[src/rtl/wb_scoreboard.sv]
// wb_scoreboard: write-back stage with a per-register in-flight scoreboard.
//
// Holds the MEM/WB pipeline register, builds the register-file write port
// (writeData/writeReg/RegWrite) and counts issued-but-unretired destination
// registers so decode can detect RAW hazards on its two read selects.
//
// Ports:
//   clk, rst          clock (posedge), asynchronous active-low reset
//   issue_*           decode issues an instruction writing issue_reg
//   rd1*/rd2*         decode read selects and their use flags
//   mem_*             MEM-stage result fields, loaded into MEM/WB
//   stall, flush      hold / invalidate the MEM/WB register
//   writeData/Reg,
//   RegWrite          register-file write port
//   hazard            a used read select has an in-flight writer
//   issue_full        issue_reg counter saturated; decode must not issue
//   halted            sticky, a HALT has retired
//   retired           retired-instruction counter (wraps)
//   err               sticky scoreboard underflow/overflow
//
// Build option: define WB_FWD_EN to add fwd_valid/fwd_reg/fwd_data and let
// hazard ignore a select whose only in-flight writer is writing this cycle.
module wb_scoreboard #(
  parameter int unsigned CNT_W = 2,
  parameter int unsigned RET_W = 16
) (
  input  logic             clk,
  input  logic             rst,
  input  logic             issue_valid,
  input  logic [2:0]       issue_reg,
  input  logic [2:0]       rd1sel,
  input  logic [2:0]       rd2sel,
  input  logic             rd1used,
  input  logic             rd2used,
  input  logic             mem_valid,
  input  logic             mem_RegWrite,
  input  logic [2:0]       mem_writeReg,
  input  logic             mem_MemToReg,
  input  logic             mem_Link,
  input  logic             mem_halt,
  input  logic [15:0]      mem_aluResult,
  input  logic [15:0]      mem_readData,
  input  logic [15:0]      mem_pc,
  input  logic             stall,
  input  logic             flush,
  output logic [15:0]      writeData,
  output logic [2:0]       writeReg,
  output logic             RegWrite,
  output logic             hazard,
  output logic             issue_full,
  output logic             halted,
  output logic [RET_W-1:0] retired,
  output logic             err
`ifdef WB_FWD_EN
  ,
  output logic             fwd_valid,
  output logic [2:0]       fwd_reg,
  output logic [15:0]      fwd_data
`endif
);

  localparam logic [CNT_W-1:0] CNT_MAX = '1;
  localparam logic [CNT_W-1:0] CNT_ONE = CNT_W'(1);

  logic             wb_valid_q, wb_regwrite_q, wb_memtoreg_q, wb_link_q, wb_halt_q;
  logic [2:0]       wb_reg_q;
  logic [15:0]      wb_alu_q, wb_rdata_q, wb_pc_q;
  logic             halted_q, err_q, err_set, retire;
  logic [RET_W-1:0] retired_q;
  logic [CNT_W-1:0] cnt_q [8];
  logic [CNT_W-1:0] cnt_d [8];
  logic [7:0]       inc_vec, dec_vec;
  logic             rd1_fwd, rd2_fwd;

  assign writeData = wb_link_q ? wb_pc_q : (wb_memtoreg_q ? wb_rdata_q : wb_alu_q);
  assign writeReg  = wb_reg_q;
  assign RegWrite  = wb_valid_q & wb_regwrite_q & ~halted_q & ~stall;
  assign retire    = wb_valid_q & ~stall & ~halted_q;

  assign inc_vec = issue_valid ? (8'd1 << issue_reg) : 8'd0;
  assign dec_vec = RegWrite ? (8'd1 << writeReg) : 8'd0;

  // Simultaneous issue and retire of the same register cancel out.
  always_comb begin
    cnt_d   = cnt_q;
    err_set = 1'b0;
    for (int r = 0; r < 8; r++) begin
      if (inc_vec[r] && !dec_vec[r]) begin
        if (cnt_q[r] == CNT_MAX) err_set = 1'b1;
        else                     cnt_d[r] = cnt_q[r] + CNT_ONE;
      end else if (dec_vec[r] && !inc_vec[r]) begin
        if (cnt_q[r] == '0) err_set = 1'b1;
        else                cnt_d[r] = cnt_q[r] - CNT_ONE;
      end
    end
  end

`ifdef WB_FWD_EN
  // The sole in-flight writer is on the RF port now, so the value is forwarded.
  assign rd1_fwd   = RegWrite && (rd1sel == writeReg) && (cnt_q[rd1sel] == CNT_ONE);
  assign rd2_fwd   = RegWrite && (rd2sel == writeReg) && (cnt_q[rd2sel] == CNT_ONE);
  assign fwd_valid = RegWrite;
  assign fwd_reg   = writeReg;
  assign fwd_data  = writeData;
`else
  assign rd1_fwd = 1'b0;
  assign rd2_fwd = 1'b0;
`endif

  assign hazard = (rd1used && (cnt_q[rd1sel] != '0) && !rd1_fwd) ||
                  (rd2used && (cnt_q[rd2sel] != '0) && !rd2_fwd);
  assign issue_full = (cnt_q[issue_reg] == CNT_MAX);
  assign halted     = halted_q;
  assign retired    = retired_q;
  assign err        = err_q;

  always_ff @(posedge clk or negedge rst) begin
    if (!rst) begin
      wb_valid_q    <= 1'b0;
      wb_regwrite_q <= 1'b0;
      wb_memtoreg_q <= 1'b0;
      wb_link_q     <= 1'b0;
      wb_halt_q     <= 1'b0;
      wb_reg_q      <= '0;
      wb_alu_q      <= '0;
      wb_rdata_q    <= '0;
      wb_pc_q       <= '0;
      cnt_q         <= '{default: '0};
      halted_q      <= 1'b0;
      retired_q     <= '0;
      err_q         <= 1'b0;
    end else begin
      // Flush only drops the valid bit; the data fields keep their last value.
      if (flush) begin
        wb_valid_q <= 1'b0;
      end else if (!stall) begin
        wb_valid_q    <= mem_valid;
        wb_regwrite_q <= mem_RegWrite;
        wb_memtoreg_q <= mem_MemToReg;
        wb_link_q     <= mem_Link;
        wb_halt_q     <= mem_halt;
        wb_reg_q      <= mem_writeReg;
        wb_alu_q      <= mem_aluResult;
        wb_rdata_q    <= mem_readData;
        wb_pc_q       <= mem_pc;
      end
      cnt_q <= cnt_d;
      err_q <= err_q | err_set;
      if (retire) begin
        retired_q <= retired_q + 1'b1;
        if (wb_halt_q) halted_q <= 1'b1;
      end
    end
  end

endmodule
[config.mk]
export PLATFORM = asap7
export DESIGN_NAME = wb_scoreboard
export DESIGN_NICKNAME = d
export VERILOG_FILES = /design/src/rtl/wb_scoreboard.sv
export SDC_FILE = /design/constraint.sdc
export NUM_CORES = 1
export LEC_CHECK = 0
export BUFFER_PORTS_ARGS = -buffer_cell BUFx2_ASAP7_75t_R
export CAP_MARGIN = 25
export CELL_PAD_IN_SITES_DETAIL_PLACEMENT = 0
export CELL_PAD_IN_SITES_GLOBAL_PLACEMENT = 1
export CORE_ASPECT_RATIO = 1.2
export CORE_UTILIZATION = 48
export CORNER = TC
export CTS_BUF_LIST = BUFx16f_ASAP7_75t_R
export CTS_CLUSTER_SIZE = 24
export DETAILED_ROUTE_END_ITERATION = 8
export PLACE_DENSITY_LB_ADDON = 0.1
export SLEW_MARGIN = 10
export SYNTH_ARGS = -nofsm -noshare
export SYNTH_HDL_FRONTEND = slang
export SYNTH_SLANG_ARGS = --single-unit
[constraint.sdc]
# times in ps, capacitances in fF
create_clock -name clk -period 840 [get_ports clk]
set_clock_uncertainty 20 [all_clocks]
set_input_delay 42 -clock clk [delete_from_list [all_inputs] [get_ports clk]]
set_output_delay 42 -clock clk [all_outputs]
set_load 5 [all_outputs]
# Yosys cells after proc, flatten, opt, wreduce, memory -nomap -nowiden
# Cells that the tools add are included.
dict set report totals {
  regBits 90
  input_bits 72
  output_inout_bits 40
}
dict set report op_classes {
  add_sub_neg 17
  order_cmp 3
  n_eq_ne 26
  shift 2
  muxes 79
  bitwise_logic 12
  reduce_logical 63
}
# operator count
set op_table {}
lappend op_table {{$mux W2} 38}
lappend op_table {{$mux W1} 34}
lappend op_table {{$mux W16} 2}
lappend op_table {{$ne A2 B2 Y1 const B} 16}
lappend op_table {{$reduce_and A3 Y1} 8}
lappend op_table {{$reduce_bool A2 Y1} 10}
lappend op_table {{$bmux W2 S3} 3}
lappend op_table {{$eq A2 B2 Y1 const B} 9}
lappend op_table {{$logic_and A1 B1 Y1} 18}
lappend op_table {{$add A16 B1 Y16 const B} 1}
lappend op_table {{$add A2 B1 Y2 const B} 8}
lappend op_table {{$logic_not A1 Y1} 16}
lappend op_table {{$logic_not A2 Y1} 8}
lappend op_table {{$mux W8} 2}
lappend op_table {{$shl A1 B3 Y8 const A} 2}
lappend op_table {{$sub A2 B1 Y2 const B} 8}
lappend op_table {{$ge A4 B4 Y1 const B} 3}
lappend op_table {{$not A3 Y4} 3}
lappend op_table {{$and A1 B1 Y1} 5}
lappend op_table {{$reduce_and A2 Y1} 2}
lappend op_table {{$not A1 Y1} 3}
lappend op_table {{$ne A2 B1 Y1 const B} 1}
lappend op_table {{$logic_or A1 B1 Y1} 1}
lappend op_table {{$or A1 B1 Y1} 1}

# Depth between registers and ports, before layout
# Gate-level depths: netlist of run 1.
dict set report logic_depth {
  ltp_word 29
  depth_mapped 7
  depth_no_buf 6
}

# Worst setup path after synthesis of run 1
# OpenSTA, ideal clock, no wires.
dict set report synth_timing {
  kind {reg2reg}
  start {register retired_q[1], in the netlist retired[1]}
  end {register retired_q[15], in the netlist retired[15]}
  setup_ps 28.0
  arrival_ps 326.8
  required_time_ps 792.0
  path_slack_ps 465.2
  path_stages_with_launch 8
  path_cell_list {DFFASRHQNx1 -> OR3x1 -> OR5x1 -> BUFx3 -> OR5x1 -> OR3x1 -> OR3x1 -> XNOR2x1}
}
dict set report synth_via {
  elab_chain_cells 1
}
# item line
set synth_lines {}
lappend synth_lines {{start, declared} 69} ;# logic [RET_W-1:0] retired_q;
lappend synth_lines {{start signal, assigned} 150} ;# retired_q <= retired_q + 1'b1;
lappend synth_lines {{$add A16 B1 Y16} 150}
# No other way between the ends.
# A chain may end at the register's enable or synchronous reset.

# Worst setup path in the final report of run 1
# Ends and elaborated chain as after synthesis.

==> results of run 1 <==
==> cell usage after synthesis, drive strengths merged <==
master | instances | share of area [%]
AND3 | 14 | 1.6
OA21 | 26 | 3.5
AO21 | 98 | 11
INV | 61 | 3.6
AO33 | 1 | 0.19
AND5 | 1 | 0.15
NAND2 | 33 | 3.8
DFFASRHQN | 90 | 45
NOR3 | 4 | 0.85
AO221 | 2 | 0.39
AOI21 | 7 | 1.1
AO32 | 4 | 0.62
AOI211 | 5 | 1.2
OR4 | 8 | 1.1
TIEHI | 1 | 0.058
BUF | 36 | 3.5
OR2 | 7 | 0.81
AND2 | 15 | 1.7
OAI21 | 12 | 1.9
OA211 | 3 | 0.46
OAI22 | 1 | 0.19
OR3 | 22 | 2.6
NOR2 | 85 | 9.9
XNOR2 | 13 | 2.8
OR5 | 4 | 0.62
AND4 | 7 | 0.95
==> power groups by stage <==
stage	logic (W)	clock network (W)	registers, W
6_report	0.0000999	0.000128	0.000137
5_1_grt	0.000105	0.000133	0.000138
4_1_cts	0.000100	0.000129	0.000137
3_5_place_dp	0.0000954	0	0.000139
3_3_place_gp	0.0000947	0	0.000139
2_1_floorplan	0.0000807	0	0.000132
==> worst paths after layout <==
path                                       to  slack, ps
worst max-delay path              retired[15]        458
worst min-delay path               wb_valid_q          5
worst max register to register    retired[15]        458
worst min register to register         halted         38
max in group asynchronous       wb_rdata_q[4]        647
min in group asynchronous         retired[10]         14
==> metrics by stage <==
stage          cells  setup slack [ps]
3_3_place_gp     828             461.0
4_1_cts          901             457.8
2_1_floorplan    649             465.2
6_report         902             457.5
5_1_grt          902             448.5
3_5_place_dp     828             454.3
==> registers in the layout (all words and copies together), names as in the netlist, 3 cells and up <==
name / count
wb_pc_q: 16
wb_rdata_q: 16
cnt_q: 16
wb_alu_q: 16
writeReg: 3
retired: 16
==> layout make-up <==
| class | instances | area (um2) | area share [%] |
|---|---|---|---|
| timing repair buffer | 173 | 12.74 | 13.31 |
| clock buffer | 9 | 2.887 | 3.016 |
| tie | 90 | 3.937 | 4.113 |
| tap | 100 | 2.916 | 3.046 |
| clock inverter | 7 | 0.4666 | 0.4874 |
| multi-input combinational | 372 | 35.97 | 37.58 |
| inverter | 61 | 2.683 | 2.803 |
| sequential | 90 | 34.12 | 35.64 |
==> cells in the final DEF (no fill, tap or decap) <==
| master | n |
|---|---|
| BUFx2 | 168 |
| AO21x1 | 98 |
| DFFASRHQNx1 | 90 |
| TIEHIx1 | 90 |
| NOR2x1 | 85 |
| INVx1 | 62 |
| NAND2x1 | 33 |
| OA21x2 | 26 |
| OR3x1 | 22 |
| AND2x2 | 15 |
| AND3x1 | 14 |
| XNOR2x2 | 12 |
| OAI21x1 | 12 |
| BUFx16f | 9 |
| OR4x1 | 8 |
| AOI21x1 | 7 |
| OR2x2 | 7 |
| AND4x1 | 7 |
| AOI211x1 | 5 |
| NOR3x1 | 4 |
| AO32x1 | 4 |
| OR5x1 | 4 |
| BUFx3 | 4 |
| INVx2 | 3 |
| OA211x2 | 3 |
| AO221x1 | 2 |
| AO33x2 | 1 |
| AND5x1 | 1 |
| XNOR2x1 | 1 |
| OAI22x1 | 1 |
| INVx4 | 1 |
| INVx3 | 1 |
| INVx5 | 1 |
| BUFx6f | 1 |
==> metal layers <==
| layer | vias to the layer above | share of wire [%] |
|---|---|---|
| M1 | 2237 | - |
| M2 | 3010 | 35 |
| M3 | 263 | 53 |
| M4 | 66 | 7.5 |
| M5 | 0 | 4.8 |
| M6 | 0 | 0 |
| M7 | - | 0 |
==> logic make-up (layout without fill, tap and decap cells) <==
group / after synthesis / after routing
XOR/XNOR: 13 / 13
other: 1 / 90
AND/OR/NAND/NOR: 200 / 200
flip-flops: 90 / 90
buffers and inverters: 97 / 250
AO/OA/AOI/OAI: 159 / 159
==> worst min-delay path: cells and delay by family <==
| kind | cells | cell delay [ps] |
|---|---|---|
| buffers and inverters | 2 | 32 |
| and+or+nand+nor | 1 | 11 |
==> results.md, run 1 <==
- Status: complete, no violations
- RSZ-0062 raised after global routing: no
- Clock Pin Slew Worst Setup and Hold Paths: between 10 and 15 ps
- Hpwl dp: approximately 1.1 mm
- Aggregate global-route resource usage: 8.880%
- Largest net degree at the start of global routing: 110
- Simple-Gate Fraction of Synth Area: between 20% and 30%
- Total Power: ~0.00036 W
- Final instance area: ~96 um2
- Full die area: 211.5 um2
- Adder-Cell Fraction of Synth Area: 0%
- Min-delay worst type: in -> reg
- Rows: 50
- Synth cell types: 29
- Ports: 112
- Peak VDD IR: approximately 1400 uV
- Maximum clock path buffer count: 2
- Hold Fails Final Rpt: 0
- LEAKAGE: about 65 nW
- GR peak layer: M3
- WP data required: 850 ps
- GP Congestion: between 0.5 and 0.6
- Final Net Count: around 870
- Reg2reg path depth: 6
- WS Path Type: reg -> reg
- Compound-Gate Fraction of Synth Area: 20.83%
- Logic gate share of total power: between 20% and 30%
- Cell Area, Synth: 75.45 um2
- DR vias: 5576
- CTS Buf Count: 9
- Setup TNS Final: 0 ps
- Psw: 0.0001202 W
- Sw Share: about 33%
- TritonRoute pass-1 iters: 3
- GR M3 Demand/Resource: 19.15%
- Worst Path Arrival: 393 ps
- Hold WS: ~4.6 ps
- Worst Setup SP: retired[1]
- Routed Antenna Nets: 0
- Cell-internal power: between 0.0002 and 0.00025 W
- CTS hold repair buffers: 57
- Worst path buffer plus inverter count: 0
- Post-Syn Instances: 560
- Finished Core Util: 62.23%
- Normalized max-slew margin: between 20 and 25%
- Fin crit period: 382.5 ps
- Initial Util: 49.05%
- XOR/XNOR Fraction of Synth Area: around 2.8%
- Sequential area share after synthesis: 45.22%
- Root buf cell: BUFx16f
- DR DRC count: 0
- Layout cell share with drive strength beyond 1: 31.42%
- Routed vias/inst: roughly 6.2
- RR Startpoint: retired[1]
- Worst skew pair latency: between 40 and 50 ps
- Max Fanout on Critical Path: 6
- Crit end category: flop
- Die W: between 10 and 15 um
- Critical Path Start Type: flop
- DRT iter0 DRCs: between 150 and 200
- Routed length on M4: 112 um
- Syn Area/Cell: 0.1347 um2
- Max_cap viols: 0
- M3 wire len: 784 um
- H-tree depth: 3
- Pins Over Slew Limit: 0
- Crit path cell chain: OR3x1 > OR5x1 > OR5x1 > OR3x1 > OR3x1 > XNOR2x1
- CTS resizes: 0
- Core area: 153.8 um2
- Cell Pwr Density: 3808 nW/um2
- M2 WL: 522 um
- Clock power share: 35.0%
- Clk sinks: 90
- GRT overflow: 0
- Yosys warns: 1
- HP Start: flush
- Instance count on the critical path: 6
- Tcrit/Tclk final: 45.53%
- Synth Register Bits: 90
- # setup viols final: 0
- Max Clock Freq: 2.615 GHz
- Number of global-route vias before repair: 5475
- Post-CTS Setup Repair Bufs: 0
- Fillcell total: between 800 and 900
- M4 Use GR: 3.369%
- CP top delay family: simple AND/OR/NAND/NOR gates
- Height of the chip: 15.73 um
- GRT M2 Usage: 17.34%
- Slowest Stage Delay on Critical Path: slightly above 70 ps
- Area delta synth->final: 26.86%
- CP max stage cell: DFFASRHQNx1
- Number of port buffers: 111
- Sequential power share: 37.6%
- First-pass GRT wire length: 2.425 mm
- Hold path cells: 3
- Wire per inst: 1.652 um
- TritonCTS clock tree: done
- Largest family of logic cells by synthesized area: simple AND/OR/NAND/NOR gates
- Inserted Diodes: 0
- Slew @ Worst Pin: 254.2 ps
- Drt total wl: 1.490 mm
- Placed inst area: 88.14 um2
- Crit path top cell by count: OR3x1
(Power assumes the default switching activity.)
==> run 2, diff against run 1 <==
ABC_AREA = 1   (was default)
CORE_UTILIZATION = 41   (was 48)
clock period = 310 ps   (was 840 ps; I/O delays follow)
==> run 2 against run 1 <==
  * The flow now finishes with violations (negative hold slack)
  * Worst setup slack worse by 460 ps
  * Non-clock buffer count grew 119
  * Power rose to 2.8 times the previous value
  * Flip-flop and latch count unchanged
  * First-iteration DRC count fell by 42%
  * Highest routed layer unchanged
  * Utilization is 3.0 points lower
  * Final area increased by 12%
  * Synthesized cell count is 3.2% lower
  * Clock power rose to 2.7 times the previous value
==> results.md, run 2 <==
- Peak VDD IR: 4165 uV
- M2 WL: 641 um
- Root buf cell: BUFx16f
- Die W: 14.42 um
- Instance count on the critical path: 6
- Non-filler cells, final: roughly 1000
- R2r setup slk: 6 ps
- Final instance area: around 110 um2
- H-tree depth: 3
- Sequential area share after synthesis: 44.97%
- DR DRC count: 0
- Reg2reg path depth: 8
- Fillcell total: 990
- CP max stage cell: DFFASRHQNx1
- Normalized max-slew margin: between 30 and 40%
- Crit path cell chain: AND2x2 > AO21x1 > AO21x1 > OA211x2 > OAI22x1 > BUFx3
- Wire per inst: 1.656 um
- Routed Antenna Nets: 0
- Worst Path Arrival: 274 ps
- Initial Util: 42.08%
- Finished Core Util: 59.27%
- Most common cell after layout, fill and taps aside: BUFx2
- Core area: between 150 and 200 um2
- DP Cell Count: 842
- Maximum clock path buffer count: 2
- Setup TNS Final: 0 ps
- Reg2Reg Capture Point: cnt_q[4]
- Slew @ Worst Pin: 210.5 ps
- # setup viols final: 0
- Height of the chip: 16.90 um
- Ports: 112
- Cell Area, Synth: 75.87 um2
- Yosys top cell by area: DFFASRHQNx1
- Worst Setup SP: cnt_q[9]
- DRT iter0 DRCs: about 110
- Number of global-route vias before repair: slightly above 6000
- LEAKAGE: around 80 nW
- Layout cell share with drive strength beyond 1: 44.34%
- Most common cell in the netlist: DFFASRHQNx1
- Crit path top cell by count: AO21x1
- Max Fanout on Critical Path: 5
- RR Startpoint: wb_valid_q
- Cell Pwr Density: 9624 nW/um2
- Status: complete, but fails checks
- Synth cell types: 33
- Hold Fails Final Rpt: 3
- GP Congestion: 0.5486
- Aggregate global-route resource usage: 8.779%
- Worst skew pair latency: 49 ps
- Routed length on M4: between 100 and 150 um
- Yosys warns: 1
- Tcrit/Tclk final: 99.76%
- Most used flip-flop cell after synthesis: DFFASRHQNx1
- Failing checks: negative hold slack
- Number of port buffers: 111
- Crit end category: output pin
- Placed inst area: 90.73 um2
- Fin crit period: 309.3 ps
- Clk sinks: 90
- Largest net degree at the start of global routing: 77
- WS Path Type: reg -> out
- Routed vias/inst: ~6.0
- Ys async rst share: 100.0%
- CP top delay family: compound AO/OA/AOI/OAI gates
- GRT overflow: 0
- Post-Syn Instances: 542
- Hold WS: -2.980 ps
- Clock Pin Slew Worst Setup and Hold Paths: 12 ps
- Max Clock Freq: 3.234 GHz
- CTS Buf Count: 9
- Synth Register Bits: 90
- Area delta synth->final: 40.83%
- Critical path capture point: hazard
- Full die area: about 240 um2
- Hpwl dp: 1.244 mm
- Most frequent cells in the layout: BUFx2, DFFASRHQNx1, TIEHIx1
- Register area: 34.12 um2
- Worst path buffer plus inverter count: 1
- Critical Path Start Type: flop
- TritonCTS clock tree: done
- Highest metal used: M5
- TritonRoute pass-1 iters: 4
- Pins Over Slew Limit: 0
- Area share of the largest cell type after synthesis: 44.97%
- DR vias: roughly 6100
- Drt total wl: 1.699 mm
- Post-synth top cells: DFFASRHQNx1, NOR2x1, AO21x1, INVx1, OA21x2
- Inserted Diodes: 0
- Min-delay worst type: in -> async
- Slowest Stage Delay on Critical Path: 73 ps
- Multi-input logic area: 37.25 um2
- Syn Area/Cell: 0.1400 um2
- M3 wire len: about 890 um
- Final Net Count: 985
- Synth top area cells: DFFASRHQNx1, NOR2x1, AO21x1
- Rows: 54
- First-pass GRT wire length: 2.811 mm
- RSZ-0062 raised after global routing: yes
- Max_cap viols: 0
- WP data required: 275 ps
run 2: changes by cell type after synthesis, sizes merged, moves of 6 or more:
cell and delta:
AO21 -19, OA21 +17, BUF -15, XOR2 +14, AOI21 +13, XNOR2 -11
NAND2 -9, OR3 -9, NAND3 +8, OR4 -7, AO22 +6, INV +6
run 2: cells by family after synthesis:
group / count (synthesis) / synth area share, %
AOI/OAI and AO/OA: 175 / 23.52
DFF: 90 / 44.97
other: 1 / 0.05765
xor gates and xnor gates: 16 / 3.382
buffers and inverters: 88 / 6.284
and+or+nand+nor: 172 / 21.79
run 2: power breakdown:
part / internal, W / switching [W]
registers: 0.000320 / 0.0000341
logic: 0.000162 / 0.000163
clock network: 0.000207 / 0.000143
run 2: worst min-delay path, cell delays in order:
cell	delay [ps]
BUFx2	13
BUFx2	16
BUFx3	20
BUFx6f	31
run 2: through the flow:
step	power, W	setup slack (ps)
final	0.001028	0.7462
after global routing	0.001060	-6.235
after CTS	0.001032	-0.9515
after global placement	0.0006285	1.292
after floorplan	0.0005651	-5.640
after detailed placement	0.0006307	-3.608
run 2: routing by layer:
layer  up-vias  track usage, %
M7           -               0
M6           0               0
M5           0           2.252
M4          65           2.534
M3         289           19.25
M2        3332           18.53
M1        2436               -
run 2: final cells by class:
class	count	share of cell area, %
flip-flops and latches	90	31.93
clock buffers	9	2.702
multi-input cells	363	34.86
tie cells	90	3.684
repair buffers	292	20.53
well taps	108	2.947
inverters	67	2.906
clock inverters	7	0.4366
run 2: how the worst min path moves through the flow:
| stage | slack (ps) | cells after the start | endpoint | start |
|---|---|---|---|---|
| after floorplan | -26 | 0 | cnt_q[0] | rst |
| after global placement | 5 | 1 | cnt_q[6] | rst |
| after detailed placement | 5 | 1 | cnt_q[5] | rst |
| after CTS | 0.02 | 4 | wb_rdata_q[3] | mem_readData[3] |
| after global routing | 1 | 4 | wb_rdata_q[1] | mem_readData[1] |
| final | -3 | 4 | wb_pc_q[9] | rst |
run 2: what timing repair did:
action | 4_1_cts | 5_1_grt
gates resized for setup | 6 | 5
setup buffers | 9 | 4
endpoints found under the setup margin | 22 | 5
cloned | 0 | 0
hold buffers | 155 | 0
endpoints found under the hold margin | 76 | 0
pin swaps | 4 | 8
==> run 3, diff against run 2 <==
CORE_MARGIN = 2   (was default)
==> run 3 against run 2 <==
  * The flow finishes with violations (negative setup slack)
  * Flip-flop and latch count stayed put
  * Worst hold slack better by 4.6 ps
  * Utilization is 0.84 points lower
  * Sequential power hardly changed
  * Clock-buffer cell count stayed put
  * Worst setup slack worse by 4.0 ps
  * Critical path type unchanged
==> results.md, run 3 (synthesized netlist as in run 2, its figures left out) <==
- Number of port buffers: 111
- Clock power share: 34.1%
- Clk sinks: 90
- Most common cell after layout, fill and taps aside: BUFx2
- Cell-internal power: 0.0006782 W
- Max_cap viols: 0
- Placed inst area: 90.82 um2
- Critical Path Start Type: flop
- TritonCTS clock tree: done
- Area delta synth->final: 38.84%
- Aggregate global-route resource usage: 7.042%
- Full die area: 310.3 um2
- Rows: between 50 and 60
- Slew @ Worst Pin: about 130 ps
- Crit path cell chain: AND2x4 > INVx3 > OA21x2 > OA21x2 > OR3x1 > NAND2x1 > OAI22x1 > BUFx3
- Worst Path Arrival: between 200 and 300 ps
- Multi-input logic area: between 30 and 40 um2
- Psw: between 0.0003 and 0.0004 W
- Final instance area: 105.3 um2
- Sequential power share: 35.0%
- Max Clock Freq: around 3.2 GHz
- # setup viols final: 1
- Cell Pwr Density: 9623 nW/um2
- Max Fanout on Critical Path: 4
- Sw Share: 33.09%
- Logic gate share of total power: 30.9%
- Maximum clock path buffer count: 2
- RSZ-0062 raised after global routing: yes
- Min-delay worst type: in -> async
- Worst path buffer plus inverter count: 2
- Status: complete, but fails checks
- Register area: roughly 34 um2
- Root buf cell: BUFx16f
- GRT overflow: 0
- Clock Pin Slew Worst Setup and Hold Paths: around 12 ps
- Inserted Diodes: 0
- CP top delay family: simple AND/OR/NAND/NOR gates
- Normalized max-slew margin: approximately 61%
- CTS Buf Count: 9
- Largest net degree at the start of global routing: 57
- Core area: around 180 um2
- WS Path Type: reg -> out
- H-tree depth: 3
- Worst skew pair latency: 48 ps
- Layout cell share with drive strength beyond 1: between 40% and 50%
- Hpwl dp: 1.339 mm
- Routed vias/inst: about 6.0
- Height of the chip: between 15 and 20 um
- DP Cell Count: 841
- DRT iter0 DRCs: between 100 and 150
- Routed Antenna Nets: 0
- Number of global-route vias before repair: 5831
- Fin crit period: 313.2 ps
- Final Net Count: 962
- Failing checks: negative setup slack
- Drt total wl: around 1.8 mm
- WP data required: about 270 ps
- Most frequent cells in the layout: BUFx2, DFFASRHQNx1, TIEHIx1
- Initial Util: 42.08%
- Tcrit/Tclk final: 101.0%
- Non-filler cells, final: 1001
- Pins Over Slew Limit: 0
- DR DRC count: 0
- Wire per inst: 1.783 um
- Ports: 112
- Slowest Stage Delay on Critical Path: 71 ps
- LEAKAGE: 78.88 nW
- First-pass GRT wire length: 2.863 mm
- TritonRoute pass-1 iters: 3
- Crit path top cell by count: OA21x2
- DR vias: approximately 6000
- Crit end category: output pin
- Post-place setup slack: -3.012 ps
- Die W: between 15 and 20 um
- Fillcell total: 1007
- Hold Fails Final Rpt: 0
- Final WS setup: -3.209 ps
- Peak VDD IR: 3601 uV
- CP max stage cell: DFFASRHQNx1
- GP Congestion: 0.5518
[run 3: through the flow]
step	hold slack, ps	TNS [ps]	utilization [%]	power (W)
2_1_floorplan	-25.66	-9.852	-	0.0005651
3_3_place_gp	9.910	0	50.37	0.0006300
3_5_place_dp	9.722	-7.485	50.37	0.0006322
4_1_cts	0.04161	-0.2462	58.26	0.001017
5_1_grt	0.5553	-14.77	58.43	0.001049
6_report	1.659	-3.209	58.43	0.001014
[run 3: tightest hold or removal path, delay by kind of cell]
| kind | cells | cell delay (ps) |
|---|---|---|
| buf+inv | 4 | 79 |
[run 3: cell type report]
class                   instances  area share (%)
inverters                      67           3.003
clock inverters                 5          0.3737
tie cells                      90           3.737
well taps                     108           2.990
multi-input cells             363           35.47
clock buffers                   9           2.740
repair buffers                269           19.29
flip-flops and latches         90           32.39
[run 3: timing repair]
item / CTS / global route
setup buffers: 8 / 2
gates cloned: 0 / 0
endpoints found under the setup margin: 24 / 9
endpoints found under the hold margin: 82 / 0
pin swaps: 1 / 2
gates resized for setup: 10 / 5
hold buffers: 136 / 0
[run 3: per-layer routing]
metal	track usage, %	vias to the layer above	wire [um]
M1	-	2388	-
M2	14.81	3250	671
M3	14.47	290	889
M4	2.813	61	156
M5	2.259	0	67
M6	0	0	0
M7	0	-	0
[run 3: final timing paths]
check	startpoint	to	slack [ps]	cells past startpoint
setup / recovery	cnt_q[0]	hazard	-3	8
hold / removal	rst	wb_link_q	2	4
setup reg to reg	halted	retired[10]	12	8
hold reg to reg	retired[11]	retired[11]	39	1
max in group asynchronous	rst	cnt_q[8]	218	4
min in group clk	mem_pc[5]	wb_pc_q[5]	2	4
[run 3: power by group through the flow]
stage	Combinational, W	Sequential, W	Clock (W)
after floorplan	0.000212	0.000353	0
after global placement	0.000272	0.000358	0
after detailed placement	0.000273	0.000359	0
after CTS	0.000314	0.000354	0.000349
after global routing	0.000330	0.000358	0.000361
final	0.000313	0.000355	0.000346
